[src/rtl/ternary_serial_adder_pkg.sv]
`default_nettype none
// ============================================================================
// Module      : ternary_serial_adder_pkg
// Description : Trit codes, FSM state encodings and half-adder result type
//               shared by the serial ternary adder and its half adder.
// Revision    : 1.0
// ============================================================================
package ternary_serial_adder_pkg;

    typedef logic [1:0] trit_t;

    localparam trit_t c_T0   = 2'b00;
    localparam trit_t c_T1   = 2'b01;
    localparam trit_t c_T2   = 2'b10;
    localparam trit_t c_TINV = 2'b11;

    localparam logic [1:0] c_IDLE    = 2'd0;
    localparam logic [1:0] c_PASS_AB = 2'd1;
    localparam logic [1:0] c_PASS_C  = 2'd2;
    localparam logic [1:0] c_DONE    = 2'd3;

    typedef struct packed {
        trit_t sum;
        logic  carry;
    } ha_out_t;

    // The invalid code is folded to zero so the datapath stays defined;
    // the result is discarded anyway whenever an operand was invalid.
    function automatic trit_t trit_clean(input trit_t t);
        return (t == c_TINV) ? c_T0 : t;
    endfunction

endpackage : ternary_serial_adder_pkg
`default_nettype wire

[src/rtl/ternary_serial_adder_half.sv]
`default_nettype none
// ============================================================================
// Module      : ternary_half_adder
// Description : Combinational one-trit adder: (x + y) mod 3 with carry.
// Revision    : 1.0
// ============================================================================
module ternary_half_adder
    import ternary_serial_adder_pkg::*;
(
    input  logic [1:0] x,
    input  logic [1:0] y,
    output ha_out_t    result
);

    trit_t      w_x;
    trit_t      w_y;
    logic [2:0] w_total;

    always_comb begin
        w_x     = trit_clean(x);
        w_y     = trit_clean(y);
        w_total = {1'b0, w_x} + {1'b0, w_y};
        result  = '{sum: c_T0, carry: 1'b0};
        case (w_total)
            3'd0:    result = '{sum: c_T0, carry: 1'b0};
            3'd1:    result = '{sum: c_T1, carry: 1'b0};
            3'd2:    result = '{sum: c_T2, carry: 1'b0};
            3'd3:    result = '{sum: c_T0, carry: 1'b1};
            3'd4:    result = '{sum: c_T1, carry: 1'b1};
            default: result = '{sum: c_T0, carry: 1'b0};
        endcase
    end

endmodule : ternary_half_adder
`default_nettype wire

[src/rtl/ternary_serial_adder.sv]
`default_nettype none
// ============================================================================
// Module      : ternary_serial_adder
// Description : Bit-serial (trit-serial) adder using one time-shared ternary
//               half adder, two passes per trit, result after 2*N_TRITS+1.
// Revision    : 1.0
// ============================================================================
module ternary_serial_adder
    import ternary_serial_adder_pkg::*;
#(
    parameter int N_TRITS = 4
) (
    input  logic                   clk,
    input  logic                   rst_n,
    input  logic                   start,
    input  logic [2*N_TRITS-1:0]   a,
    input  logic [2*N_TRITS-1:0]   b,
    output logic                   ready,
    output logic                   done,
    output logic [2*N_TRITS-1:0]   sum,
    output logic                   carry_out,
    output logic                   err
);

    localparam int IDX_W = (N_TRITS > 1) ? $clog2(N_TRITS) : 1;
    localparam logic [IDX_W-1:0] c_LAST_IDX = IDX_W'(N_TRITS - 1);

    logic [1:0]           r_state;
    logic [2*N_TRITS-1:0] r_a;
    logic [2*N_TRITS-1:0] r_b;
    logic [IDX_W-1:0]     r_idx;
    logic                 r_carry;
    trit_t                r_part_s;
    logic                 r_carry_a;
    logic                 r_err_pend;

    logic [N_TRITS-1:0]   w_inv_a;
    logic [N_TRITS-1:0]   w_inv_b;
    logic                 w_any_inv;
    trit_t                w_a_trit;
    trit_t                w_b_trit;
    trit_t                w_ha_x;
    trit_t                w_ha_y;
    ha_out_t              w_ha;

    for (genvar gi = 0; gi < N_TRITS; gi++) begin : g_inv
        assign w_inv_a[gi] = (a[2*gi +: 2] == c_TINV);
        assign w_inv_b[gi] = (b[2*gi +: 2] == c_TINV);
    end

    assign w_any_inv = |{w_inv_a, w_inv_b};
    assign ready     = (r_state == c_IDLE);

    assign w_a_trit = r_a[{r_idx, 1'b0} +: 2];
    assign w_b_trit = r_b[{r_idx, 1'b0} +: 2];

    // First pass adds the operand trits, second pass folds in the carry.
    always_comb begin
        w_ha_x = w_a_trit;
        w_ha_y = w_b_trit;
        if (r_state == c_PASS_C) begin
            w_ha_x = r_part_s;
            w_ha_y = {1'b0, r_carry};
        end
    end

    ternary_half_adder u_half_adder (
        .x      (w_ha_x),
        .y      (w_ha_y),
        .result (w_ha)
    );

    always_ff @(posedge clk or negedge rst_n) begin
        if (!rst_n) begin
            r_state    <= c_IDLE;
            r_a        <= '0;
            r_b        <= '0;
            r_idx      <= '0;
            r_carry    <= 1'b0;
            r_part_s   <= c_T0;
            r_carry_a  <= 1'b0;
            r_err_pend <= 1'b0;
            done       <= 1'b0;
            sum        <= '0;
            carry_out  <= 1'b0;
            err        <= 1'b0;
        end else begin
            done <= 1'b0;
            case (r_state)
                c_IDLE: begin
                    if (start) begin
                        r_a        <= a;
                        r_b        <= b;
                        r_idx      <= '0;
                        r_carry    <= 1'b0;
                        r_err_pend <= w_any_inv;
                        sum        <= '0;
                        carry_out  <= 1'b0;
                        err        <= 1'b0;
                        r_state    <= c_PASS_AB;
                    end
                end
                c_PASS_AB: begin
                    r_part_s  <= w_ha.sum;
                    r_carry_a <= w_ha.carry;
                    r_state   <= c_PASS_C;
                end
                c_PASS_C: begin
                    sum[{r_idx, 1'b0} +: 2] <= w_ha.sum;
                    // At most one of the two passes can carry.
                    r_carry <= r_carry_a | w_ha.carry;
                    if (r_idx == c_LAST_IDX) begin
                        r_state <= c_DONE;
                    end else begin
                        r_idx   <= r_idx + IDX_W'(1);
                        r_state <= c_PASS_AB;
                    end
                end
                c_DONE: begin
                    done      <= 1'b1;
                    err       <= r_err_pend;
                    carry_out <= r_err_pend ? 1'b0 : r_carry;
                    if (r_err_pend) begin
                        sum <= '0;
                    end
                    r_state <= c_IDLE;
                end
                default: r_state <= c_IDLE;
            endcase
        end
    end

endmodule : ternary_serial_adder
`default_nettype wire

[config.mk]
export PLATFORM = asap7
export DESIGN_NAME = ternary_serial_adder
export DESIGN_NICKNAME = d
export VERILOG_FILES = /design/src/rtl/ternary_serial_adder_pkg.sv /design/src/rtl/ternary_serial_adder_half.sv /design/src/rtl/ternary_serial_adder.sv
export SDC_FILE = /design/constraint.sdc
export NUM_CORES = 1
export LEC_CHECK = 0
export BUFFER_PORTS_ARGS = -buffer_cell BUFx4_ASAP7_75t_R
export CAP_MARGIN = 20
export CORE_ASPECT_RATIO = 0.7
export CORE_MARGIN = 0.5
export CORE_UTILIZATION = 40
export CORNER = BC
export CTS_BUF_LIST = BUFx4_ASAP7_75t_R BUFx8_ASAP7_75t_R BUFx16f_ASAP7_75t_R
export DETAILED_ROUTE_END_ITERATION = 7
export PLACE_DENSITY_LB_ADDON = 0.2
export SLEW_MARGIN = 0
export SYNTH_ARGS = -nofsm -noshare
export SYNTH_HDL_FRONTEND = slang
export SYNTH_SLANG_ARGS = --single-unit
[constraint.sdc]
# times in ps, capacitances in fF
create_clock -name clk -period 306 [get_ports clk]
set_input_delay 61.2 -clock clk [delete_from_list [all_inputs] [get_ports clk]]
set_output_delay 61.2 -clock clk [all_outputs]
set_load 5 [all_outputs]
### Word level (Yosys, flattened, before mapping)

Cells that the tools add are included.

| word-level totals | value |
|---|---|
| flip-flop bits (word level) | 36 |
| input port bits | 19 |
| output and inout bits | 12 |
| word-level logic and storage cells | 72 |

| cells by class | value |
|---|---|
| $add $sub $neg | 3 |
| eq/ne operators | 21 |
| shifts and indexed selects | 4 |
| muxes and demuxes | 21 |
| bitwise gates (word level) | 1 |
| reduce and logical (&&, ||, !) cells | 10 |

Operator list:

| kind | number |
|---|---|
| == test 2 bit, second input constant | 13 |
| one-hot mux 8 bit (3 select lines) | 1 |
| 2-to-1 mux 2 bit | 8 |
| 2-to-1 mux 8 bit | 2 |
| variable part select 8 x 4 -> 2 bit | 2 |
| one-hot mux 3 bit (4 select lines) | 1 |
| bitwise mux 8 bit | 1 |
| one-hot mux 2 bit (4 select lines) | 1 |
| OR reduction 8 bit | 1 |
| variable shift 2 x 5 -> 8 bit, first input constant | 1 |
| variable part select 2 x 5 -> 8 bit | 1 |
| == test 3 x 2 -> 1 bit, second input constant | 2 |
| != test 2 bit, second input constant | 3 |
| one-hot mux 1 bit (2 select lines) | 3 |
| AND reduction 2 bit | 3 |
| AND reduction 3 bit | 2 |
| negator 3 -> 5 bit | 1 |
| one-hot mux 2 bit (2 select lines) | 1 |
| nonzero test 2 bit | 2 |
| adder 2 x 2 -> 3 bit | 1 |
| == test 3 x 1 -> 1 bit, second input constant | 1 |
| == test 3 bit, second input constant | 1 |
| 2-to-1 mux 1 bit | 3 |
| nonzero test 3 bit | 1 |
| 4 further kinds | 4 |

### Depth between registers and ports, before layout

Gate-level depths: netlist of the first run.

| logic depth | value |
|---|---|
| depth after elaboration | 10 |
| depth in mapped cells | 8 |
| gate-level depth less buffers | 7 |

### Cells and area by module

A second synthesis of the first run with hierarchy kept.

| unflattened totals | value |
|---|---|
| cells, all modules | 201 |
| area total of the unflattened synthesis | 28.271 um^2 |

By module, submodules not included:

| module | instances | cells an instance | area each (um^2) |
|---|---|---|---|
| ternary_serial_adder | 1 | 182 | 26.608 |
| ternary_half_adder | 1 | 19 | 1.662 |

### Least setup slack after synthesis of the first run

OpenSTA, ideal clock, no wires.

| timing path | value |
|---|---|
| path kind | flip-flop to flip-flop |
| from | register r_idx[1] |
| to | register sum[5] |
| setup time | 16.2 ps |
| data arrival time | 218.4 ps |
| data required time | 289.8 ps |
| slack | 71.4 ps |
| cell stages (with the launch flop) | 8 |
| period minus slack after synthesis | 234.6 ps |
| path through | DFFASRHQNx1 INVx1 AO21x1 OA222x2 OR3x2 NAND2x1 AOI221x1 OAI22x1 |

| on the way | value |
|---|---|
| word-level cells in the longest chain between the ends | 10 |
| elaborated cells on any way between the ends | 19 |

RTL lines:

| what | RTL line | text |
|---|---|---|
| from (decl) | ternary_serial_adder.sv:31 | `logic [IDX_W-1:0] r_idx;` |
| from (signal assigned) | ternary_serial_adder.sv:115 | `r_idx <= r_idx + IDX_W'(1);` |
| variable part select 8 x 4 -> 2 bit (on tied branches) | ternary_serial_adder.sv:54, ternary_serial_adder.sv:55 |  |
| 2-to-1 mux 2 bit | ternary_serial_adder.sv:61 | `if (r_state == c_PASS_C) begin` |
| == test 2 bit | ternary_serial_adder_pkg.sv:30 | `return (t == c_TINV) ? c_T0 : t;` |
| 2-to-1 mux 2 bit | ternary_serial_adder_pkg.sv:30 |  |
| adder 2 x 2 -> 3 bit | ternary_serial_adder_half.sv:22 | `w_total = {1'b0, w_x} + {1'b0, w_y};` |
| == test 3 bit, or another cell as far along | ternary_serial_adder_half.sv:24 | `case (w_total)` |
| one-hot mux 3 bit (4 select lines) | ternary_serial_adder_half.sv:24 |  |
| variable part select 2 x 5 -> 8 bit | ternary_serial_adder.sv:109 | `sum[{r_idx, 1'b0} +: 2] <= w_ha.sum;` |
| bitwise mux 8 bit * | ternary_serial_adder.sv:109 |  |
| one-hot mux 8 bit (3 select lines) * | ternary_serial_adder.sv:89 | `case (r_state)` |
| to (signal, indexed assignment) | ternary_serial_adder.sv:109 |  |
| to (decl) | ternary_serial_adder.sv:20 | `output logic [2*N_TRITS-1:0] sum,` |

Every way passes the cells marked *; elsewhere a longest branch is shown, timed or not.
A chain may end at the register's enable or synchronous reset.

### Worst setup path in the final report of the first run

| timing path | value |
|---|---|
| from | register r_idx[1] |
| to | register sum[7] |

Same word-level chain as after synthesis.

==> flow_summary.json, run 1 <==
{
  "status": "finished clean",
  "drive_above_1_share": 0.300,
  "p_per_area_nw_per_um2": 30500,
  "critPathLaunchType": "register",
  "cp.arrival_ps": 292,
  "syn2layout_area_growth_pct": 21.0,
  "layout_common_cells": "DFFASRHQNx1 (36), TIEHIx1 (36), BUFx4 (35)",
  "rsz0062_at_grt": "no",
  "overflow": 0,
  "first_global_vias": 1854,
  "chipWidth_um": 11.3,
  "ys_warn_count": 1,
  "ctsHoldBuffers": 0,
  "p_leak_nw": 17.0,
  "clk_latency_ps": 42,
  "tightest_slew_ps": 76.2,
  "grt_use_m2": 0.197,
  "clock-sinks": 36,
  "path_common_cell": "NAND2x1",
  "critPathTopFamily": "compound AO/OA/AOI/OAI gates",
  "cap_viol_max_count": 0,
  "n_fill_cell": 388,
  "wl_per_cell_um": 1.64,
  "cts_root_buf": "BUFx4",
  "cp_max_fo": 10,
  "vias": 2039,
  "post_drt_via_cell_ratio": 6.27,
  "multi_input_area_um2": 13.9,
  "cts_buffers": 5,
  "fp.dieH_um": 8.23,
  "cp_cell_sequence": "BUFx3 -> NAND2x1 -> OA211x2 -> AO21x2 -> OR3x2 -> NAND2x1 -> AOI221x1 -> OAI22x1",
  "clk_path_buf_depth": 2,
  "postCtsSetupBuffers": 0,
  "synth_flop_cell": "DFFASRHQNx1",
  "criticalPathCategory": "reg -> reg",
  "port_buffers": 30,
  "timing.setup.tns_ps": 0,
  "place_ws_ps": 44.8,
  "slowest_stage": "DFFASRHQNx1",
  "std_cell_rows": 26,
  "finalCritPeriodShare": 0.865,
  "antennaDiodeCount": 0,
  "fmax_ghz": 3.78,
  "tritoncts": "built",
  "synthArstFlopShare": 1.00,
  "clk_pin_slew_ps": 17,
  "drtAntennaViolNets": 0,
  "critPathBufInv": 1,
  "io_pins": 31,
  "netlist_area_um2": 29.9,
  "syn_avg_cell_area_um2": 0.146,
  "finalSetupViolations": 0,
  "grt_pass1_wl_um": 853,
  "worstSetupEndpointType": "register",
  "ir_drop_v": 0.00845,
  "nNetsFinal": 291,
  "core_um2": 72.0,
  "layout.area.seq_um2": 13.6,
  "hold_path.class": "in -> async",
  "synthTopCellsByArea": "DFFASRHQNx1 (46%), AO21x1 (6.7%), NOR2x1 (6.7%)",
  "groute.usage.overall": 0.0742,
  "ys_seq_area_frac": 0.457,
  "synth_top_area_frac": 0.457,
  "dr.pass1.iters": 4,
  "grt_max_degree": 37,
  "slew_violations": 0,
  "cpPeakStageDelay_ps": 67,
  "cts_resized": 0,
  "ys_seq_elements": 36,
  "fin_crit_ps": 265,
  "worst_clock_skew_ps": 2.47,
  "syn_inst": 204,
  "htreeDepth": 2,
  "m4_usage": 0.0261,
  "synth_top_area_cell": "DFFASRHQNx1",
  "finalHoldViolations": 0,
  "setup_slack_ps": 41.2,
  "totalWireLength_um": 532,
  "ys_types": 38,
  "power_mw": 1.10,
  "dpl.hpwl_um": 402,
  "max-slew-margin-rel": 0.762,
  "start_util": 0.415,
  "m3_usage": 0.125,
  "grt-busiest-layer": "M2",
  "drt_iter0_markers": 30,
  "drc_errors": 0,
  "cp_data_required_time_ps": 333,
  "die-area_um2": 93.2,
  "place_congestion": 0.534
}
==> metal layers <==
metal,wire (µm),vias to the layer above
M7,0,-
M6,0,0
M5,10,0
M4,33,16
M3,234,79
M2,253,1151
M1,-,793
==> Yosys cell counts, types with 2 or more instances <==
cell         instances
DFFASRHQNx1         36
INVx1               27
AO21x1              23
NOR2x1              23
AND2x2              13
NAND2x1             11
OA21x2               6
OAI21x1              5
AO32x1               4
BUFx6f               4
OA211x2              4
OA31x2               4
OAI22x1              4
OR3x1                4
AND3x1               3
AND4x1               3
AO22x1               3
BUFx2                3
AO221x1              2
AOI21x1              2
OR2x4                2
OR3x2                2
==> through the flow <==
step,instances,cell area [µm²],hold WS [ps],utilization
2_1_floorplan,239,31.4,36.9,-
3_3_place_gp,317,35.4,38.4,0.492
3_5_place_dp,317,35.4,38.3,0.492
4_1_cts,325,36.1,31.1,0.502
5_1_grt,325,36.1,28.4,0.502
6_report,325,36.1,28.0,0.502
==> report_power, final <==
| group | internal [mW] | switching, mW | total [mW] |
|---|---|---|---|
| sequential | 0.263 | 0.0705 | 0.334 |
| combinational | 0.300 | 0.360 | 0.659 |
| clock | 0.0440 | 0.0643 | 0.108 |
==> sequential cells by signal (all words and copies together), names as in the netlist, 2 cells and up <==
| signal | cells |
|---|---|
| sum | 8 |
| r_state | 2 |
| r_idx | 2 |
| r_a | 8 |
| r_part_s | 2 |
| r_b | 8 |
==> worst paths after layout <==
check                               from  cells past startpoint       to  slack (ps)
max in group asynchronous          rst_n                      1  r_carry         256
worst min-delay path               rst_n                      1   sum[5]          28
worst min register to register    sum[0]                      1   sum[0]          38
worst max register to register  r_idx[1]                      8   sum[7]          41
min in group clk                    a[2]                      2   r_a[2]          36
worst max-delay path            r_idx[1]                      8   sum[7]          41
==> area by class of cell <==
cell class              instances  area share
multi-input cells             130       0.384
flip-flops and latches         36       0.378
repair buffers                 34      0.0944
tie cells                      36      0.0436
well taps                      52      0.0420
inverters                      29      0.0387
clock buffers                   5      0.0141
clock inverters                 3     0.00605
==> logic make-up (layout without fill, tap and decap cells) <==
family                 Yosys count  in the layout  share of synthesized area
AO/OA/AOI/OAI                   63             63                      0.256
AND/OR/NAND/NOR                 66             66                      0.203
other                            1             36                    0.00146
buffers and inverters           37             71                     0.0776
XOR/XNOR                         1              1                    0.00537
flip-flops                      36             36                      0.457
(Power assumes the default switching activity.)
==> inputs of run 2 (changes only) <==
--- a/config.mk
+++ b/config.mk
@@ -13,7 +13,6 @@
 export CORNER = BC
 export CTS_BUF_LIST = BUFx4_ASAP7_75t_R BUFx8_ASAP7_75t_R BUFx16f_ASAP7_75t_R
 export DETAILED_ROUTE_END_ITERATION = 7
-export PLACE_DENSITY_LB_ADDON = 0.2
 export SLEW_MARGIN = 0
 export SYNTH_ARGS = -nofsm -noshare
 export SYNTH_HDL_FRONTEND = slang
==> run 2 against run 1 <==
Register-to-register slack improved by 11 ps. Critical path depth fell by 1. Global-route usage rose by 0.26 points. Sequential share of layout area rose by 0.061 points. First-iteration DRC count rose by 73%. Setup slack improved by 11 ps. Utilization fell by 0.081 points. Non-clock buffer count did not move. Total power fell by 0.18%. Via count rose by 1.8%. Largest power group unchanged.
==> flow_summary.json, run 2 (synthesized netlist as in run 1, its figures left out) <==
{
  "status": "finished clean",
  "worst_clock_skew_ps": 3.10,
  "fmax_ghz": 3.95,
  "fin_util": 0.501,
  "critPathTopFamily": "compound AO/OA/AOI/OAI gates",
  "cts_root_buf": "BUFx4",
  "antennaDiodeCount": 0,
  "routed-wl-m4_um": 39,
  "cts_buffers": 5,
  "seq_power_share": 0.301,
  "slowest_stage": "DFFASRHQNx1",
  "critPathLaunchType": "register",
  "tightest_slew_ps": 81.9,
  "cp.arrival_ps": 280,
  "max-slew-margin-rel": 0.744,
  "core_um2": 72.0,
  "io_pins": 31,
  "die-area_um2": 93.2,
  "cp_max_fo": 10,
  "drive_above_1_share": 0.298,
  "drc_errors": 0,
  "clk_path_buf_depth": 2,
  "cp_cell_sequence": "INVx5 -> OA211x2 -> AO21x2 -> NAND3x1 -> AND4x1 -> AOI221x1 -> OAI22x1",
  "cpPeakStageDelay_ps": 71,
  "finalHoldViolations": 0,
  "clk_pin_slew_ps": 16,
  "drt_iter0_markers": 52,
  "timing.setup.tns_ps": 0,
  "place_ws_ps": 55.4,
  "cts_resized": 0,
  "nNetsFinal": 291,
  "p_leak_nw": 16.9,
  "combPwrFrac": 0.603,
  "placed_cell_area_um2": 35.4,
  "groute.usage.overall": 0.0768,
  "setup_slack_ps": 52.5,
  "post-route-cell-area_um2": 36.1,
  "grt-busiest-layer": "M2",
  "start_util": 0.415,
  "overflow": 0,
  "cap_viol_max_count": 0,
  "vias": 2076,
  "power_mw": 1.10,
  "critPathBufInv": 1,
  "postCtsSetupBuffers": 0,
  "ctsHoldBuffers": 0,
  "p_int_mw": 0.611,
  "cp_data_required_time_ps": 332,
  "clock-sinks": 36,
  "ir_drop_v": 0.00795,
  "grt_use_m2": 0.213,
  "worstSetupEndpointType": "register",
  "fp.dieH_um": 8.23,
  "grt_pass1_wl_um": 885,
  "slew_violations": 0,
  "m4_usage": 0.0230,
  "htreeDepth": 2,
  "p_per_area_nw_per_um2": 30500,
  "port_buffers": 30,
  "place_congestion": 0.524,
  "finalCritPeriodShare": 0.828,
  "drt-m2-wl_um": 266,
  "dr.pass1.iters": 2,
  "hold_path.class": "in -> async",
  "fin_crit_ps": 253,
  "dpl.hpwl_um": 412,
  "rsz0062_at_grt": "no",
  "totalWireLength_um": 551,
  "layout_common_cells": "DFFASRHQNx1 (36), TIEHIx1 (36), BUFx4 (36)",
  "first_global_vias": 1874,
  "grt_max_degree": 37,
  "chipWidth_um": 11.3,
  "dr_wl_m3_um": 237,
  "m3_usage": 0.125,
  "switching_share": 0.444,
  "finalSetupViolations": 0,
  "drtAntennaViolNets": 0,
  "p_clk_frac": 0.096,
  "p_sw_mw": 0.488,
  "std_cell_rows": 26,
  "criticalPathCategory": "reg -> reg",
  "tritoncts": "built",
  "clk_latency_ps": 42,
  "largestRegisters": "r_a x8, r_b x8, sum x8",
  "post_drt_via_cell_ratio": 6.41,
  "syn2layout_area_growth_pct": 20.8,
  "wl_per_cell_um": 1.70
}
[run 2: stage by stage]
| stage | hold slack, ps | cells |
|---|---|---|
| floorplan | 36.9 | 239 |
| global placement | 38.4 | 317 |
| detailed placement | 38.7 | 317 |
| CTS | 30.6 | 324 |
| global route | 29.2 | 324 |
| finish | 28.8 | 324 |
[run 2: routing by layer]
layer | share of wire | vias to the layer above
M7 | 0 | -
M6 | 0 | 0
M5 | 0.015 | 0
M4 | 0.071 | 14
M3 | 0.43 | 107
M2 | 0.48 | 1163
M1 | - | 792
[run 2: final cells by class]
cell class / count / area (µm²)
clock buffer: 6 / 0.612
clock inverter: 1 / 0.0583
fill: 379 / 35.9
inverter: 29 / 1.40
multi-input combinational: 130 / 13.9
sequential: 36 / 13.6
tap: 52 / 1.52
tie: 36 / 1.57
timing repair buffer: 34 / 3.41
[run 2: power by group through the flow]
| stage | registers [mW] | logic (mW) | clock network [mW] |
|---|---|---|---|
| floorplan | 0.312 | 0.607 | 0 |
| global placement | 0.335 | 0.660 | 0 |
| detailed placement | 0.335 | 0.662 | 0 |
| CTS | 0.331 | 0.664 | 0.108 |
| global route | 0.336 | 0.692 | 0.112 |
| finish | 0.331 | 0.662 | 0.106 |
[run 2: worst paths after layout]
kind,start,to,slack [ps],depth (start not counted)
min,rst_n,sum[3],29,1
max reg2reg,r_idx[0],sum[7],53,7
max in group asynchronous,rst_n,r_b[6],256,1
min in group clk,a[0],r_a[0],36,2
min reg2reg,sum[0],sum[0],38,1
max,r_idx[0],sum[7],53,7
==> inputs of run 3 (changes only) <==
--- a/config.mk
+++ b/config.mk
@@ -5,6 +5,7 @@
 export SDC_FILE = /design/constraint.sdc
 export NUM_CORES = 1
 export LEC_CHECK = 0
+export ABC_AREA = 1
 export BUFFER_PORTS_ARGS = -buffer_cell BUFx4_ASAP7_75t_R
 export CAP_MARGIN = 20
 export CORE_ASPECT_RATIO = 0.7
==> constraint.sdc (replaced) <==
# times in ps, capacitances in fF
create_clock -name clk -period 215 [get_ports clk]
set_input_delay 43 -clock clk [delete_from_list [all_inputs] [get_ports clk]]
set_output_delay 43 -clock clk [all_outputs]
set_load 5 [all_outputs]
==> run 3 against run 2 <==
The run now ends with negative setup slack unresolved. Combinational power up 78%. Utilization is 2.3 points higher. Routed wire length is 7.4% higher. Sequential power is 43% higher.
==> flow_summary.json, run 3 <==
{
  "status": "finished with violations",
  "violations": "negative setup slack",
  "tightest_slew_ps": 75.4,
  "drt_iter0_markers": 22,
  "clk_path_buf_depth": 2,
  "cp.depth": 12,
  "criticalPathCategory": "reg -> reg",
  "place_ws_ps": -3.57,
  "first_global_vias": 2036,
  "switching_share": 0.478,
  "yosys-top-cells-count": "NOR2x1 (50), DFFASRHQNx1 (36), INVx1 (29)",
  "ys_types": 26,
  "start_util": 0.414,
  "synth.most_common_cell": "NOR2x1",
  "reg2reg_from": "r_idx[0]",
  "crit_start": "r_idx[0]",
  "setup_slack_ps": -4.92,
  "critPathBufInv": 3,
  "vias": 2214,
  "die-area_um2": 99.5,
  "largestRegisters": "r_a x8, r_b x8, sum x8",
  "critPathTopFamily": "simple AND/OR/NAND/NOR gates",
  "cp_data_required_time_ps": 242,
  "drc_errors": 0,
  "seq_power_share": 0.258,
  "synth_top_area_frac": 0.425,
  "grt_max_degree": 37,
  "whs_ps": 8.73,
  "power_mw": 1.83,
  "wl_per_cell_um": 1.57,
  "synth_top_area_cell": "DFFASRHQNx1",
  "ir_drop_v": 0.0123,
  "p_leak_nw": 20.3,
  "drt-m2-wl_um": 289,
  "ctsHoldBuffers": 0,
  "syn2layout_area_growth_pct": 26.5,
  "synthTopCellsByArea": "DFFASRHQNx1 (42%), NOR2x1 (14%), OAI21x1 (8.4%)",
  "hold_path.class": "in -> async",
  "cp.arrival_ps": 247,
  "chipWidth_um": 11.7,
  "p_per_area_nw_per_um2": 45100,
  "ys_seq_elements": 36,
  "slew_violations": 0,
  "grt_pass1_wl_um": 943,
  "slowest_stage": "DFFASRHQNx1",
  "crit_path_end": "sum[5]",
  "htreeDepth": 2,
  "final_common_cell": "NOR2x1",
  "fin_util": 0.524,
  "clock-sinks": 36,
  "worst_clock_skew_ps": 2.30,
  "cts_root_buf": "BUFx4",
  "clk_pin_slew_ps": 17,
  "finalSetupViolations": 10,
  "totalWireLength_um": 592,
  "cp_cell_sequence": "BUFx6f -> INVx8 -> BUFx12f -> NOR2x1 -> OAI21x1 -> NAND2x1 -> AOI21x1 -> NOR2x1 -> NAND2x2 -> AND2x2 -> AOI21x1 -> OAI21x1",
  "dpl.hpwl_um": 440,
  "rrSetupSlack_ps": -5,
  "clk_latency_ps": 41,
  "netlist_area_um2": 32.1,
  "finalHoldViolations": 0,
  "fmax_ghz": 4.55,
  "core_um2": 77.6,
  "drtAntennaViolNets": 0,
  "layout_common_cells": "NOR2x1 (47), BUFx4 (37), DFFASRHQNx1 (36), TIEHIx1 (36), INVx1 (28)",
  "drive_above_1_share": 0.261,
  "cpPeakStageDelay_ps": 47,
  "io_pins": 31,
  "synth_flop_cell": "DFFASRHQNx1",
  "std_cell_rows": 27,
  "combPwrFrac": 0.643,
  "p_clk_frac": 0.099,
  "max-slew-margin-rel": 0.764,
  "cts_buffers": 5,
  "finalCritPeriodShare": 1.02,
  "fin_crit_ps": 220,
  "p_int_mw": 0.957,
  "post_drt_via_cell_ratio": 5.89,
  "dr_wl_m3_um": 257,
  "p_sw_mw": 0.875,
  "timing.setup.tns_ps": -42.6,
  "dr.pass1.iters": 3,
  "worstSetupEndpointType": "register",
  "ys_seq_area_frac": 0.425,
  "syn_inst": 235,
  "synthArstFlopShare": 1.00,
  "nNetsFinal": 340,
  "rsz0062_at_grt": "yes",
  "overflow": 0,
  "syn_avg_cell_area_um2": 0.137,
  "reg2reg_to": "sum[5]",
  "port_buffers": 30,
  "cap_viol_max_count": 0,
  "routed-wl-m4_um": 36,
  "groute.usage.overall": 0.0770,
  "place_congestion": 0.502,
  "cp_max_fo": 6,
  "critPathLaunchType": "register",
  "tritoncts": "built",
  "antennaDiodeCount": 0,
  "ys_warn_count": 1,
  "ff2ff_path_depth": 12,
  "fp.dieH_um": 8.50
}
run 3: routing by layer:
layer  global-route usage  vias up  share of wire
M2                  0.201     1237           0.49
M3                  0.135       80           0.43
M6                      0        0              0
M5                 0.0160        0          0.014
M4                 0.0247       16          0.061
M7                      0        -              0
M1                      -      881              -
run 3: final cells by class:
class | instances | area (µm²)
Clock buffer | 8 | 0.889
Multi-Input combinational cell | 155 | 15.6
Fill cell | 433 | 36.9
Inverter | 34 | 1.75
Tap cell | 54 | 1.57
Sequential cell | 36 | 13.6
Tie cell | 36 | 1.57
Timing Repair Buffer | 53 | 5.57
run 3: worst register-to-register path, delay by kind of cell (launching register included):
kind | cells | stage delay (ps)
simple gates | 5 | 61
compound gates | 4 | 54
flops | 1 | 47
buf+inv | 3 | 44
run 3: power by group through the flow:
stage | logic [mW] | registers, mW | clock network (mW)
after global placement | 1.08 | 0.476 | 0
after global routing | 1.23 | 0.478 | 0.190
final | 1.18 | 0.472 | 0.182
after floorplan | 0.952 | 0.464 | 0
after CTS | 1.16 | 0.472 | 0.184
after detailed placement | 1.08 | 0.474 | 0
run 3: how the worst min path moves through the flow:
stage	from	endpoint	slack (ps)	cells past startpoint
finish	rst_n	done	9	1
global route	rst_n	done	10	1
CTS	rst_n	done	13	1
detailed placement	err	err	47	2
global placement	carry_out	carry_out	46	2
floorplan	rst_n	carry_out	26	0
run 3: timing repair:
item,4_1_cts,5_1_grt
cloned,1,0
endpoints found under the setup margin,10,12
resized for setup,13,2
endpoints found under the hold margin,0,0
pin swaps,16,6
setup buffers,9,2
run 3: cells by family (layout without fill, tap and decap cells):
family          Yosys count  after routing  share of synthesized area
compound gates           70             70                      0.238
buf+inv                  43             95                     0.0967
simple gates             85             85                      0.239
other cells               1             36                    0.00136
flops                    36             36                      0.425
run 3: through the flow:
step | cells | instance area [µm²]
floorplan | 270 | 33.7
global placement | 356 | 38.1
detailed placement | 356 | 38.1
CTS | 374 | 40.3
global route | 376 | 40.6
finish | 376 | 40.6
